**config.mk**
```make
export PLATFORM = ihp-sg13g2
export DESIGN_NAME = rx_mac_discard_stats_flat
export DESIGN_NICKNAME = d
export VERILOG_FILES = /design/src/rtl/rx_mac_discard_stats_if.sv /design/src/rtl/rx_mac_discard_stats.sv /design/src/flat_wrapper.sv
export SDC_FILE = /design/constraint.sdc
export NUM_CORES = 1
export LEC_CHECK = 0
export ABC_CLOCK_PERIOD_IN_PS = 5000
export BUFFER_PORTS_ARGS = -buffer_cell sg13g2_buf_2
export CORE_ASPECT_RATIO = 1.25
export CORE_MARGIN = 20
export CORE_UTILIZATION = 53
export DETAILED_ROUTE_END_ITERATION = 7
export GPL_ROUTABILITY_DRIVEN = 1
export HOLD_SLACK_MARGIN = 0.02
export PLACE_DENSITY = 0.78
export SLEW_MARGIN = 40
export SYNTH_ARGS = -nofsm -noshare
export SYNTH_HDL_FRONTEND = slang
export SYNTH_SLANG_ARGS = --single-unit
```
**constraint.sdc**
```tcl
create_clock -name clk -period 5 [get_ports clk]
set_input_delay 0.75 -clock clk [delete_from_list [all_inputs] [get_ports clk]]
set_output_delay 0.75 -clock clk [all_outputs]
set_load 0.005 [all_outputs]
```
**src/rtl/rx_mac_discard_stats_if.sv**
```systemverilog
// Bundles the discard MVB input and the MI slave bus of rx_mac_discard_stats.
interface rx_mac_discard_stats_if #(
    parameter int REGIONS       = 4,
    parameter int MI_ADDR_WIDTH = 32
);
    logic [REGIONS-1:0]       mvb_data;
    logic [REGIONS-1:0]       mvb_vld;
    logic                     mvb_src_rdy;
    logic [31:0]              mi_dwr;
    logic [MI_ADDR_WIDTH-1:0] mi_addr;
    logic [3:0]               mi_be;
    logic                     mi_rd;
    logic                     mi_wr;
    logic                     mi_ardy;
    logic [31:0]              mi_drd;
    logic                     mi_drdy;

    modport master (
        output mvb_data, mvb_vld, mvb_src_rdy,
        output mi_dwr, mi_addr, mi_be, mi_rd, mi_wr,
        input  mi_ardy, mi_drd, mi_drdy
    );

    modport slave (
        input  mvb_data, mvb_vld, mvb_src_rdy,
        input  mi_dwr, mi_addr, mi_be, mi_rd, mi_wr,
        output mi_ardy, mi_drd, mi_drdy
    );
endinterface

```
**src/rtl/rx_mac_discard_stats.sv**
```systemverilog
// Per-channel RX discard statistics: saturating frame/discard counters behind
// an MI register window with atomic snapshot and clear commands.
module rx_mac_discard_stats #(
    parameter int REGIONS       = 4,
    parameter int CNT_WIDTH     = 48,
    parameter int MI_DATA_WIDTH = 32,
    parameter int MI_ADDR_WIDTH = 32
) (
    input  logic                   clk,
    input  logic                   rst,
    rx_mac_discard_stats_if.slave  bus
);
    localparam int IW = $clog2(REGIONS + 1);

    logic [IW-1:0]            pc_tot, pc_dis;
    logic [IW-1:0]            inc_tot, inc_dis;
    logic [CNT_WIDTH-1:0]     tot_cnt, dis_cnt;
    logic [CNT_WIDTH-1:0]     snap_tot, snap_dis;
    logic                     snap_vld;
    logic [63:0]              snap_tot_x, snap_dis_x;
    logic [2:0]               idx;
    logic                     wr_ctrl, do_snap, do_clr;
    logic [MI_DATA_WIDTH-1:0] rd_data;
    logic                     unused;

    function automatic logic [CNT_WIDTH-1:0] sat_add(input logic [CNT_WIDTH-1:0] a,
                                                     input logic [IW-1:0] b);
        logic [CNT_WIDTH:0] s;
        s = {1'b0, a} + (CNT_WIDTH+1)'(b);
        return s[CNT_WIDTH] ? '1 : s[CNT_WIDTH-1:0];
    endfunction

    // A discard flag only counts when its region also carries a valid frame.
    always_comb begin
        pc_tot = '0;
        pc_dis = '0;
        for (int i = 0; i < REGIONS; i++) begin
            pc_tot = pc_tot + IW'(bus.mvb_vld[i]);
            pc_dis = pc_dis + IW'(bus.mvb_vld[i] & bus.mvb_data[i]);
        end
    end

    assign idx     = bus.mi_addr[4:2];
    assign wr_ctrl = bus.mi_wr && (idx == 3'd0) && bus.mi_be[0];
    assign do_snap = wr_ctrl && bus.mi_dwr[0];
    assign do_clr  = wr_ctrl && bus.mi_dwr[1];

    always_ff @(posedge clk or posedge rst) begin
        if (rst) begin
            inc_tot <= '0;
            inc_dis <= '0;
        end else begin
            inc_tot <= bus.mvb_src_rdy ? pc_tot : '0;
            inc_dis <= bus.mvb_src_rdy ? pc_dis : '0;
        end
    end

    // Clear wins over the pending stage-2 add; stage 1 keeps flowing.
    always_ff @(posedge clk or posedge rst) begin
        if (rst) begin
            tot_cnt <= '0;
            dis_cnt <= '0;
        end else if (do_clr) begin
            tot_cnt <= '0;
            dis_cnt <= '0;
        end else begin
            tot_cnt <= sat_add(tot_cnt, inc_tot);
            dis_cnt <= sat_add(dis_cnt, inc_dis);
        end
    end

    always_ff @(posedge clk or posedge rst) begin
        if (rst) begin
            snap_tot <= '0;
            snap_dis <= '0;
            snap_vld <= 1'b0;
        end else if (do_snap) begin
            snap_tot <= tot_cnt;
            snap_dis <= dis_cnt;
            snap_vld <= 1'b1;
        end
    end

    assign snap_tot_x = 64'(snap_tot);
    assign snap_dis_x = 64'(snap_dis);

    always_comb begin
        rd_data = '0;
        case (idx)
            3'd0:    rd_data = MI_DATA_WIDTH'(snap_vld);
            3'd1:    rd_data = snap_tot_x[31:0];
            3'd2:    rd_data = snap_tot_x[63:32];
            3'd3:    rd_data = snap_dis_x[31:0];
            3'd4:    rd_data = snap_dis_x[63:32];
            default: rd_data = '0;
        endcase
    end

    assign bus.mi_ardy = bus.mi_rd | bus.mi_wr;

    // Read data is sampled before this cycle's write lands, so RD+WR returns the old value.
    always_ff @(posedge clk or posedge rst) begin
        if (rst) begin
            bus.mi_drdy <= 1'b0;
            bus.mi_drd  <= '0;
        end else begin
            bus.mi_drdy <= bus.mi_rd;
            if (bus.mi_rd)
                bus.mi_drd <= rd_data;
        end
    end

    assign unused = ^{bus.mi_addr[MI_ADDR_WIDTH-1:5], bus.mi_addr[1:0],
                      bus.mi_dwr[31:2], bus.mi_be[3:1]};
endmodule

```
**src/flat_wrapper.sv**
```systemverilog
// flat-port wrapper written by rule: the top's interface ports become plain ports
module rx_mac_discard_stats_flat 
#(
    parameter int REGIONS       = 4,
    parameter int CNT_WIDTH     = 48,
    parameter int MI_DATA_WIDTH = 32,
    parameter int MI_ADDR_WIDTH = 32
)
  (clk, rst, bus_mvb_data, bus_mvb_vld, bus_mvb_src_rdy, bus_mi_dwr, bus_mi_addr, bus_mi_be, bus_mi_rd, bus_mi_wr, bus_mi_ardy, bus_mi_drd, bus_mi_drdy);
  rx_mac_discard_stats_if #(.REGIONS(REGIONS), .MI_ADDR_WIDTH(MI_ADDR_WIDTH)) bus_i ();
  input  logic clk;
  input  logic rst;
  input wire logic [$bits(bus_i.mvb_data)-1:0] bus_mvb_data;
  input wire logic [$bits(bus_i.mvb_vld)-1:0] bus_mvb_vld;
  input wire logic [$bits(bus_i.mvb_src_rdy)-1:0] bus_mvb_src_rdy;
  input wire logic [$bits(bus_i.mi_dwr)-1:0] bus_mi_dwr;
  input wire logic [$bits(bus_i.mi_addr)-1:0] bus_mi_addr;
  input wire logic [$bits(bus_i.mi_be)-1:0] bus_mi_be;
  input wire logic [$bits(bus_i.mi_rd)-1:0] bus_mi_rd;
  input wire logic [$bits(bus_i.mi_wr)-1:0] bus_mi_wr;
  output wire logic [$bits(bus_i.mi_ardy)-1:0] bus_mi_ardy;
  output wire logic [$bits(bus_i.mi_drd)-1:0] bus_mi_drd;
  output wire logic [$bits(bus_i.mi_drdy)-1:0] bus_mi_drdy;
  assign bus_i.mvb_data = bus_mvb_data;
  assign bus_i.mvb_vld = bus_mvb_vld;
  assign bus_i.mvb_src_rdy = bus_mvb_src_rdy;
  assign bus_i.mi_dwr = bus_mi_dwr;
  assign bus_i.mi_addr = bus_mi_addr;
  assign bus_i.mi_be = bus_mi_be;
  assign bus_i.mi_rd = bus_mi_rd;
  assign bus_i.mi_wr = bus_mi_wr;
  assign bus_mi_ardy = bus_i.mi_ardy;
  assign bus_mi_drd = bus_i.mi_drd;
  assign bus_mi_drdy = bus_i.mi_drdy;
  rx_mac_discard_stats #(.REGIONS(REGIONS), .CNT_WIDTH(CNT_WIDTH), .MI_DATA_WIDTH(MI_DATA_WIDTH), .MI_ADDR_WIDTH(MI_ADDR_WIDTH)) u_core (.clk(clk), .rst(rst), .bus(bus_i));
endmodule
```
== Word-level counts from Yosys, hierarchy flattened ==
Cells that the tools add are included.
W data, S select, Z words.

* Register bits after elaboration: 232
* Input bits: 81
* Logic and storage cells: 38

* Add/sub/neg operators: 8
* Eq/ne operators: 4
* Mux-type cells: 7
* Bitwise gates (word level): 5
* Reduce and logical (&&, ||, !) cells: 5

{| class="wikitable"
|+ Operators with widths
! cell !! number
|-
| $mux W48 || 4
|-
| $pmux W32 S5 || 1
|-
| $add A48 B3 Y49 || 2
|-
| $add A3 B3 Y3 || 3
|-
| $add A3 B1 Y3 || 2
|-
| $eq A3 B2 Y1 const B || 2
|-
| $mux W3 || 2
|-
| $and A1 B1 Y1 || 4
|-
| $logic_and A1 B1 Y1 || 4
|-
| $eq A3 B1 Y1 const B || 1
|-
| $eq A3 B3 Y1 const B || 1
|-
| $logic_not A3 Y1 || 1
|-
| $add A1 B1 Y2 || 1
|-
| $or A1 B1 Y1 || 1
|}

== Logic depth before layout (Yosys ltp) ==
Gate-level depths: netlist of the first run.

* Depth after elaboration: 5
* Depth in mapped cells: 9
* Mapped depth without buffers: 5

== Worst setup path before layout of the first run ==
Ideal clock, no wire load.

* Path kind: in2out
* Start: in bus_mi_rd
* End: out bus_mi_ardy
* Data arrival time: 1.153 ns
* Data required time: 4.250 ns
* Slack: 3.097 ns
* Stages on the path: 3
* Buffers on the path: 2
* Cells stage by stage: buf_1 > buf_1 > or2_1

* Longest elaborated chain between the ends: 1

{| class="wikitable"
|+ RTL lines
! item !! RTL line !! text
|-
| start, declared || flat_wrapper.sv:19 || <nowiki>input wire logic [$bits(bus_i.mi_rd)-1:0] bus_mi_rd;</nowiki>
|-
| $or A1 B1 Y1 || rx_mac_discard_stats.sv:99 || <nowiki>assign bus.mi_ardy = bus.mi_rd | bus.mi_wr;</nowiki>
|-
| end, declared || flat_wrapper.sv:21 || <nowiki>output wire logic [$bits(bus_i.mi_ardy)-1:0] bus_mi_ardy;</nowiki>
|}

Every way passes these cells.

== Worst setup path after layout of the first run ==
* Start: reg u_core.dis_cnt[11]
* End: reg u_core.dis_cnt[19]

* Longest elaborated chain between the ends: 3

{| class="wikitable"
|+ RTL lines
! item !! RTL line !! text
|-
| start, declared || rx_mac_discard_stats.sv:17 || <nowiki>logic [CNT_WIDTH-1:0] tot_cnt, dis_cnt;</nowiki>
|-
| start signal, assigned || rx_mac_discard_stats.sv:68 || <nowiki>dis_cnt <= sat_add(dis_cnt, inc_dis);</nowiki>
|-
| $add A48 B3 Y49 || rx_mac_discard_stats.sv:29 || <nowiki>s = {1'b0, a} + (CNT_WIDTH+1)'(b);</nowiki>
|-
| $mux W48 || rx_mac_discard_stats.sv:30 || <nowiki>return s[CNT_WIDTH] ? '1 : s[CNT_WIDTH-1:0];</nowiki>
|-
| $mux W48 || rx_mac_discard_stats.sv:63 || <nowiki>end else if (do_clr) begin</nowiki>
|}

Every way passes these cells.
A chain may end at the register's enable or synchronous reset.

==> results.py, run 1 <==
metrics = {
    "power": {
        "ir_drop_mv": 3.472,
        "p_leak_nw": 1149,
        "p_per_area_nw_per_um2": 244.2,
    },
    "routing": {
        "wl_um": 37390,
        "vias": 8745,
        "drc": 0,
        "dr.pass1.iters": 5,
        "dr_wl_metal4_um": 1662,
        "via_per_inst": 6.952,
        "drtAntennaViolNets": 0,
        "metal3WireLength_um": 14610,
        "wire_per_inst_um": 29.72,
        "drtIter0Drc": 645,
        "routedLengthmetal2_um": 21120,
    },
    "clock_tree": {
        "cts_buffers": 38,
        "cts_resized": 0,
        "htree_levels": 3,
        "clk_pin_slew_worst_paths_ns": 0.02,
        "cts-root-buf": "buf_8",
        "cts.sinks": 232,
        "cts_tree": "done",
        "clockBufferDepth": 3,
        "cts_hold_buf": 0,
        "insertion_delay_ns": 0.29,
        "postCtsSetupBuffers": 0,
    },
    "sta": {
        "finalHoldViolations": 0,
        "period_share": 0.4973,
        "max_freq_mhz": 402.2,
        "tns_ns": 0,
        "setup_viol": 0,
        "rsz0062_at_grt": "no",
        "tightestPinTransition_ns": 0.7851,
        "min_period_ns": 2.486,
        "slew_headroom": 0.6869,
        "drv_fanout": 0,
        "skew_ns": 0.01084,
        "maxSlewViolCount": 0,
    },
    "layout": {
        "finish.utilization": 0.5935,
        "area_delta_synth_final_pct": 9.972,
        "nets": 1338,
        "diodes": 0,
        "drive_gt1_frac": 0.09698,
    },
    "synthesis": {
        "ys_top_cells_by_count": "232 x dfrbpq_1, 87 x buf_1, 86 x mux2_1, 84 x o21ai_1, 77 x a21oi_1",
        "synth_compound_area_frac": 0.1143,
        "syn_avg_cell_area_um2": 18.37,
        "synth.yosys.warnings": 1,
        "synth-simple-area-share": 0.1729,
        "synth_mux_area_frac": 0.07406,
        "synth-xor-area-share": 0.04478,
        "synth_top_area_frac": 0.5394,
        "synth_comb_area_leader": "simple AND/OR/NAND/NOR gates",
        "synthCells": 1147,
        "synth.most_common_cell": "dfrbpq_1",
        "netlist-cell-type-count": 34,
        "ys_seq_area_frac": 0.5394,
        "synthFlopType": "dfrbpq_1",
        "yosys.area.top_type": "dfrbpq_1",
        "ys_seq_elements": 232,
        "syn-cell-area_um2": 21070,
        "synth_nets": 1228,
        "synthTopCellsByArea": "dfrbpq_1 54%, mux2_1 7.4%, xnor2_1 4.3%, o21ai_1 3.6%, a21oi_1 3.3%",
    },
    "floorplanning": {
        "core_um2": 39040,
        "die_w_um": 218.3,
        "start_util": 0.5397,
        "chipHeight_um": 262.9,
        "nWellTaps": 0,
        "die_area_um2": 57410,
        "pin_count": 115,
        "std_cell_rows": 58,
    },
    "min_path": {
        "hold_depth": 1,
        "hp-class": "reg -> reg",
    },
    "setup_path": {
        "path_class": "reg -> reg",
        "ff2ff_path_depth": 6,
        "crit_path_end_kind": "flip-flop",
        "crit_fanout": 8,
        "worstPathArrival_ns": 2.64,
        "required_ns": 5.16,
        "start_kind": "flip-flop",
    },
    "global_route": {
        "antenna_found_initial": 0,
        "grt_max_degree": 9,
        "overflow": 0,
        "grt_usage": 0.08596,
        "grt_pass1_wl_um": 58640,
        "first_global_vias": 8536,
    },
    "place": {
        "dpl.hpwl_um": 28940,
        "port_buffers": 52,
        "gp_routability_congestion": 0.5022,
    },
    "outcome": {
        "status": "finished clean",
    },
    "job": {
        "cap_violations": 0,
    },
}
## report_power, final
part	switching [W]	internal, W
clock	0.000527	0.00106
sequential	0.000275	0.00313
combinational	0.000335	0.000328
## stage by stage
step,hold slack [ns],power (W),setup slack [ns],area (µm²),cells
finish,0.2814,0.005660,2.514,23170,1258
global route,0.2963,0.005839,2.392,23170,1258
CTS,0.2849,0.005665,2.587,23170,1258
detailed placement,0.2783,0.004076,2.380,21510,1217
global placement,0.2725,0.004043,2.430,21510,1217
floorplan,0.2623,0.003879,0.1175,21070,1147
## final cells by class
class,instances,area (µm²)
inverters,34,185.1
fillers,1916,15870
clock buffers,41,1664
repair buffers,180,1401
multi-input cells,771,8557
flip-flops and latches,232,11370
## worst paths after layout
check,from,to,slack (ns)
max,u_core.dis_cnt[11],u_core.dis_cnt[19],2.51
max reg2reg,u_core.dis_cnt[11],u_core.dis_cnt[19],2.51
max in group asynchronous,rst,u_core.bus.mi_drd[4],3.06
min reg2reg,u_core.snap_vld,u_core.snap_vld,0.28
min in group asynchronous,rst,u_core.inc_tot[0],0.85
min,u_core.snap_vld,u_core.snap_vld,0.28
## cell families (layout without fill, tap and decap cells)
kind of cell	count (synthesis)	count (layout)
XOR/XNOR	65	65
AO/OA/AOI/OAI	236	236
multiplexers	86	86
buffers and inverters	144	255
AND/OR/NAND/NOR	384	384
flip-flops	232	232
## state kept, by name, indices dropped and copies added, names as in the netlist
name	cells
u_core.snap_dis	48
u_core.tot_cnt	48
u_core.snap_vld	1
u_core.snap_tot	48
u_core.bus.mi_drd	32
u_core.bus.mi_drdy	1
u_core.inc_tot	3
u_core.dis_cnt	48
u_core.inc_dis	3
## worst max-delay path, stage by stage (launching register included)
cell and delay [ns]:
dfrbpq_1 0.24, and4_1 0.26, nand4_1 0.49, nor4_2 0.43
nand3b_1 0.53, buf_1 0.30, a21oi_2 0.09
## cells in the final DEF, fill, tap and decap left out, types with 14 or more instances in the layout
master    instances
mux2_1           86
nor3_1           34
and4_1           14
dfrbpq_1        232
a21oi_2          20
nand4_1          29
inv_1            34
xnor2_1          62
buf_2            52
o21ai_1          84
and2_1           30
a22oi_1          34
a21oi_1          77
buf_16           32
buf_1           128
nor2_1           70
nand2_1          71
and3_1           16
nand3_1          47
nor4_1           36
## per-layer routing
layer	vias to the layer above	GRT usage	part of all wire
Metal5	-	0	0
Metal4	0	0.004458	0.044
Metal2	3999	0.2386	0.56
Metal3	272	0.1156	0.39
Metal1	4474	-	-
Note: power is estimated with default switching activity, not from simulation.
==> run 2, diff against run 1 <==
Settings changed: ABC_CLOCK_PERIOD_IN_PS 5000 to 2500, CORE_UTILIZATION 53 to 59, PLACE_DENSITY 0.78 to 0.82.
Clock period 5 ns to 2.5 ns, I/O delays scaled along.
==> run 2 against run 1 <==
Effect of this change:
- non-clock buffer count is 9 higher
- largest cell class unchanged
- via count is 3.0% higher
- sequential share of layout area is 0.19 points lower
==> results.py, run 2 (synthesis gave the netlist of run 1 again) <==
metrics = {
    "min_path": {
        "hp-class": "in -> reg",
    },
    "setup_path": {
        "crit_path_end_kind": "flip-flop",
        "required_ns": 2.65,
        "critPathMaxStageDelay_ns": 0.45,
        "path_class": "reg -> reg",
        "worst_path_dominant_cell_family": "simple AND/OR/NAND/NOR gates",
        "slowest_stage": "nand3b_1",
        "worstPathArrival_ns": 2.36,
        "start_kind": "flip-flop",
        "path_cells": "nand4_1, or4_1, nor4_2, nand3b_1, buf_1, a21oi_1",
        "r2r_slack_ns": 0.29,
        "path_buf_inv": 1,
        "crit_fanout": 7,
    },
    "global_route": {
        "overflow": 0,
        "grt_max_degree": 9,
        "antenna_found_initial": 0,
        "grt_pass1_wl_um": 60490,
        "first_global_vias": 8635,
        "grt_usage": 0.09805,
    },
    "layout": {
        "nets": 1347,
        "final_cell_mix": "232 x dfrbpq_1, 130 x buf_1, 86 x mux2_1",
        "drive_gt1_frac": 0.1026,
        "diodes": 0,
        "final_common_cell": "dfrbpq_1",
        "area_delta_synth_final_pct": 10.39,
    },
    "routing": {
        "drtIter0Drc": 574,
        "drc": 0,
        "via_per_inst": 7.112,
        "drtAntennaViolNets": 0,
        "vias": 9011,
        "wire_per_inst_um": 30.62,
        "wl_um": 38800,
        "dr.pass1.iters": 5,
    },
    "place": {
        "dpl_worst_slack_ns": 0.3765,
        "gp_routability_congestion": 0.5184,
        "dpl.hpwl_um": 29410,
        "port_buffers": 52,
    },
    "sta": {
        "tightestPinTransition_ns": 0.5236,
        "worst_slack_ns": 0.2895,
        "min_period_ns": 2.211,
        "period_share": 0.8842,
        "setup_viol": 0,
        "maxSlewViolCount": 0,
        "slew_headroom": 0.7912,
        "finalHoldViolations": 0,
        "max_freq_mhz": 452.4,
        "drv_fanout": 0,
        "tns_ns": 0,
        "rsz0062_at_grt": "no",
        "skew_ns": 0.01105,
    },
    "clock_tree": {
        "cts-root-buf": "buf_8",
        "cts_hold_buf": 0,
        "cts.sinks": 232,
        "cts_tree": "done",
        "postCtsSetupBuffers": 0,
        "cts_resized": 0,
        "clockBufferDepth": 3,
        "insertion_delay_ns": 0.29,
        "clk_pin_slew_worst_paths_ns": 0.02,
        "cts_buffers": 38,
        "htree_levels": 3,
    },
    "outcome": {
        "status": "finished clean",
    },
    "power": {
        "power.total_w": 0.01135,
        "p_per_area_nw_per_um2": 487.9,
        "p_leak_nw": 905.9,
        "ir_drop_mv": 5.542,
    },
    "floorplanning": {
        "chipHeight_um": 251.3,
        "die_w_um": 209.0,
        "pin_count": 115,
        "start_util": 0.6016,
        "core_um2": 35030,
        "nWellTaps": 0,
        "die_area_um2": 52520,
        "std_cell_rows": 55,
    },
    "job": {
        "cap_violations": 0,
    },
}
## run 2: cell count changes in the layout (fill, tap and decap cells not counted)
cell,previous run,this run
buf_2,52,58
buf_4,0,1
inv_4,0,1
buf_1,128,130
inv_1,34,33
## run 2: layer usage
metal / wire, µm / global-route usage / share of wire / up-vias
Metal4: 2108 / 0.002757 / 0.054 / 4
Metal5: 10 / 0 / 0.00026 / -
Metal3: 14930 / 0.1307 / 0.38 / 349
Metal1: - / - / - / 4494
Metal2: 21750 / 0.2786 / 0.56 / 4164
## run 2: area by class of cell
| class | count | area (µm²) |
|---|---|---|
| inverter | 34 | 190.5 |
| timing repair buffer | 189 | 1484 |
| clock buffer | 41 | 1664 |
| multi-input combinational | 771 | 8557 |
| fill | 1545 | 11770 |
| sequential | 232 | 11370 |
## run 2: tightest hold or removal path, delay by kind of cell
family | cells | cell delay, ns
simple gates | 1 | 0.04
buf+inv | 2 | 0.10
## run 2: worst paths after layout
check,start,to,cells after the start
worst max-delay path,u_core.dis_cnt[18],u_core.dis_cnt[1],6
worst min-delay path,bus_mvb_data[1],u_core.inc_dis[2],3
worst max register to register,u_core.dis_cnt[18],u_core.dis_cnt[1],6
worst min register to register,u_core.snap_dis[6],u_core.snap_dis[6],2
max in group asynchronous,rst,u_core.bus.mi_drd[14],6
min in group asynchronous,rst,u_core.snap_tot[13],2
## run 2: metrics by stage
step                instance area, µm²  instances    util  hold slack (ns)
floorplan                        21080       1147       -           0.2623
global placement                 21600       1226  0.6166           0.2714
detailed placement               21600       1226  0.6166           0.2788
CTS                              23260       1267  0.6641           0.2481
global route                     23260       1267  0.6641           0.2505
finish                           23260       1267  0.6641           0.2656
## run 2: report_power, final
| group | internal, W | total (W) | switching [W] |
|---|---|---|---|
| combinational | 0.000662 | 0.00134 | 0.000682 |
| sequential | 0.00627 | 0.00683 | 0.000559 |
| clock | 0.00212 | 0.00318 | 0.00106 |
==> run 3, diff against run 2 <==
Settings changed: RECOVER_POWER set to 100.
==> run 3 against run 2 <==
Effect of this change:
- critical path depth up 1
- clock skew down 0.0013 ns
- sequential share of layout area up 0.41 points
- register-to-register slack better by 0.04 ns
- routed wire length about the same
- maximum frequency up 1.8%
- worst hold slack about the same
- clock-buffer cell count unchanged
- sequential power about the same
- sequential cell count unchanged
- cell count unchanged
==> results.py, run 3 (synthesis gave the netlist of run 1 again) <==
metrics = {
    "routing": {
        "drtAntennaViolNets": 0,
        "routedLengthmetal2_um": 21840,
        "dr.pass1.iters": 5,
        "wl_um": 38810,
        "wire_per_inst_um": 30.63,
        "metal3WireLength_um": 14970,
        "drc": 0,
        "drtIter0Drc": 629,
        "vias": 9020,
        "via_per_inst": 7.119,
        "dr_wl_metal4_um": 1977,
    },
    "setup_path": {
        "path_class": "reg -> reg",
        "worstReg2RegStart": "u_core.tot_cnt[11]",
        "path_cells": "and4_1, nand4_1, nor3_2, nand4_1, buf_1, buf_1, o21ai_1",
        "crit_path_end_kind": "flip-flop",
        "start_kind": "flip-flop",
        "critPathMaxStageDelay_ns": 0.39,
        "rr_endpoint": "u_core.tot_cnt[28]",
        "ff2ff_path_depth": 7,
        "crit_fanout": 7,
        "worstPathArrival_ns": 2.32,
        "r2r_slack_ns": 0.33,
        "required_ns": 2.65,
        "worst_path_dominant_cell_family": "simple AND/OR/NAND/NOR gates",
        "path_buf_inv": 2,
        "slowest_stage": "nor3_2",
    },
    "min_path": {
        "worstHoldStart": "bus_mvb_data[1]",
        "hold_depth": 3,
        "holdPathEnd": "u_core.inc_dis[2]",
        "hp-class": "in -> reg",
    },
    "layout": {
        "final_common_cell": "dfrbpq_1",
        "fillers": 1597,
        "multi_input_area_um2": 8451,
        "diodes": 0,
        "area_delta_synth_final_pct": 9.472,
        "final_cell_mix": "232 x dfrbpq_1, 173 x buf_1, 93 x a21oi_1",
        "drive_gt1_frac": 0.05367,
        "nets": 1347,
        "regArea_um2": 11370,
    },
    "floorplanning": {
        "core_um2": 35030,
        "die_area_um2": 52520,
        "std_cell_rows": 55,
        "start_util": 0.6016,
        "chipHeight_um": 251.3,
        "die_w_um": 209.0,
        "nWellTaps": 0,
        "pin_count": 115,
    },
    "global_route": {
        "overflow": 0,
        "first_global_vias": 8635,
        "grt_max_degree": 9,
        "antenna_found_initial": 0,
        "grt_pass1_wl_um": 60490,
        "grt_usage": 0.09805,
    },
    "clock_tree": {
        "cts.sinks": 232,
        "cts_buffers": 38,
        "htree_levels": 3,
        "insertion_delay_ns": 0.29,
        "clk_pin_slew_worst_paths_ns": 0.02,
        "postCtsSetupBuffers": 0,
        "cts_tree": "done",
        "cts_resized": 0,
        "clockBufferDepth": 3,
        "cts_hold_buf": 0,
        "cts-root-buf": "buf_8",
    },
    "sta": {
        "maxSlewViolCount": 0,
        "tightestPinTransition_ns": 0.5256,
        "setup_viol": 0,
        "finalHoldViolations": 0,
        "rsz0062_at_grt": "no",
        "tns_ns": 0,
        "skew_ns": 0.009784,
        "timing.hold.ws_ns": 0.2655,
        "max_freq_mhz": 460.6,
        "period_share": 0.8685,
        "slew_headroom": 0.7904,
        "drv_fanout": 0,
        "min_period_ns": 2.171,
    },
    "place": {
        "dpl.hpwl_um": 29410,
        "port_buffers": 52,
        "gp_routability_congestion": 0.5184,
    },
    "outcome": {
        "status": "finished clean",
    },
    "power": {
        "p_per_area_nw_per_um2": 490.4,
        "p_leak_nw": 904.6,
        "ir_drop_mv": 5.539,
    },
    "job": {
        "cap_violations": 0,
    },
}
## run 3: worst max path at each step
stage | start | endpoint | slack (ns) | depth (start not counted)
floorplan | rst | u_core.bus.mi_drd[0] | 0.90 | 1
global placement | u_core.tot_cnt[11] | u_core.tot_cnt[32] | 0.41 | 7
detailed placement | u_core.tot_cnt[11] | u_core.tot_cnt[19] | 0.38 | 7
CTS | u_core.tot_cnt[11] | u_core.tot_cnt[28] | 0.35 | 7
global route | u_core.tot_cnt[11] | u_core.tot_cnt[30] | 0.20 | 7
finish | u_core.tot_cnt[11] | u_core.tot_cnt[28] | 0.33 | 7
## run 3: worst register-to-register path, stage delays in order, from the launching register on
cell	delay, ns
dfrbpq_1	0.22
and4_1	0.24
nand4_1	0.38
nor3_2	0.39
nand4_1	0.37
buf_1	0.21
buf_1	0.16
o21ai_1	0.07
## run 3: layout make-up
cell class              count  share of cell area
flip-flops and latches    232              0.4927
multi-input cells         771              0.3664
clock buffers              41             0.07213
repair buffers            189             0.06073
inverters                  34            0.008023
## run 3: routing by layer
layer	vias to the layer above	part of all wire	track usage
Metal5	-	0.00062	0
Metal4	4	0.051	0.002757
Metal2	4197	0.56	0.2786
Metal3	323	0.39	0.1307
Metal1	4496	-	-
## run 3: where the power goes
group / total [W] / internal, W / switching (W)
registers: 0.00683 / 0.00627 / 0.000559
clock network: 0.00318 / 0.00212 / 0.00106
logic: 0.00130 / 0.000631 / 0.000670
total: 0.0113 / 0.00902 / 0.00229
## run 3: stage by stage
step           std cells  total power (W)  utilization  cell area (µm²)  setup WS [ns]
2_1_floorplan       1147         0.007693            -            21080         0.8967
3_3_place_gp        1226         0.008084       0.6166            21600         0.4147
3_5_place_dp        1226         0.008165       0.6166            21600         0.3765
4_1_cts             1267          0.01135       0.6641            23260         0.3485
5_1_grt             1267          0.01167       0.6585            23070         0.1990
6_report            1267          0.01131       0.6585            23070         0.3289
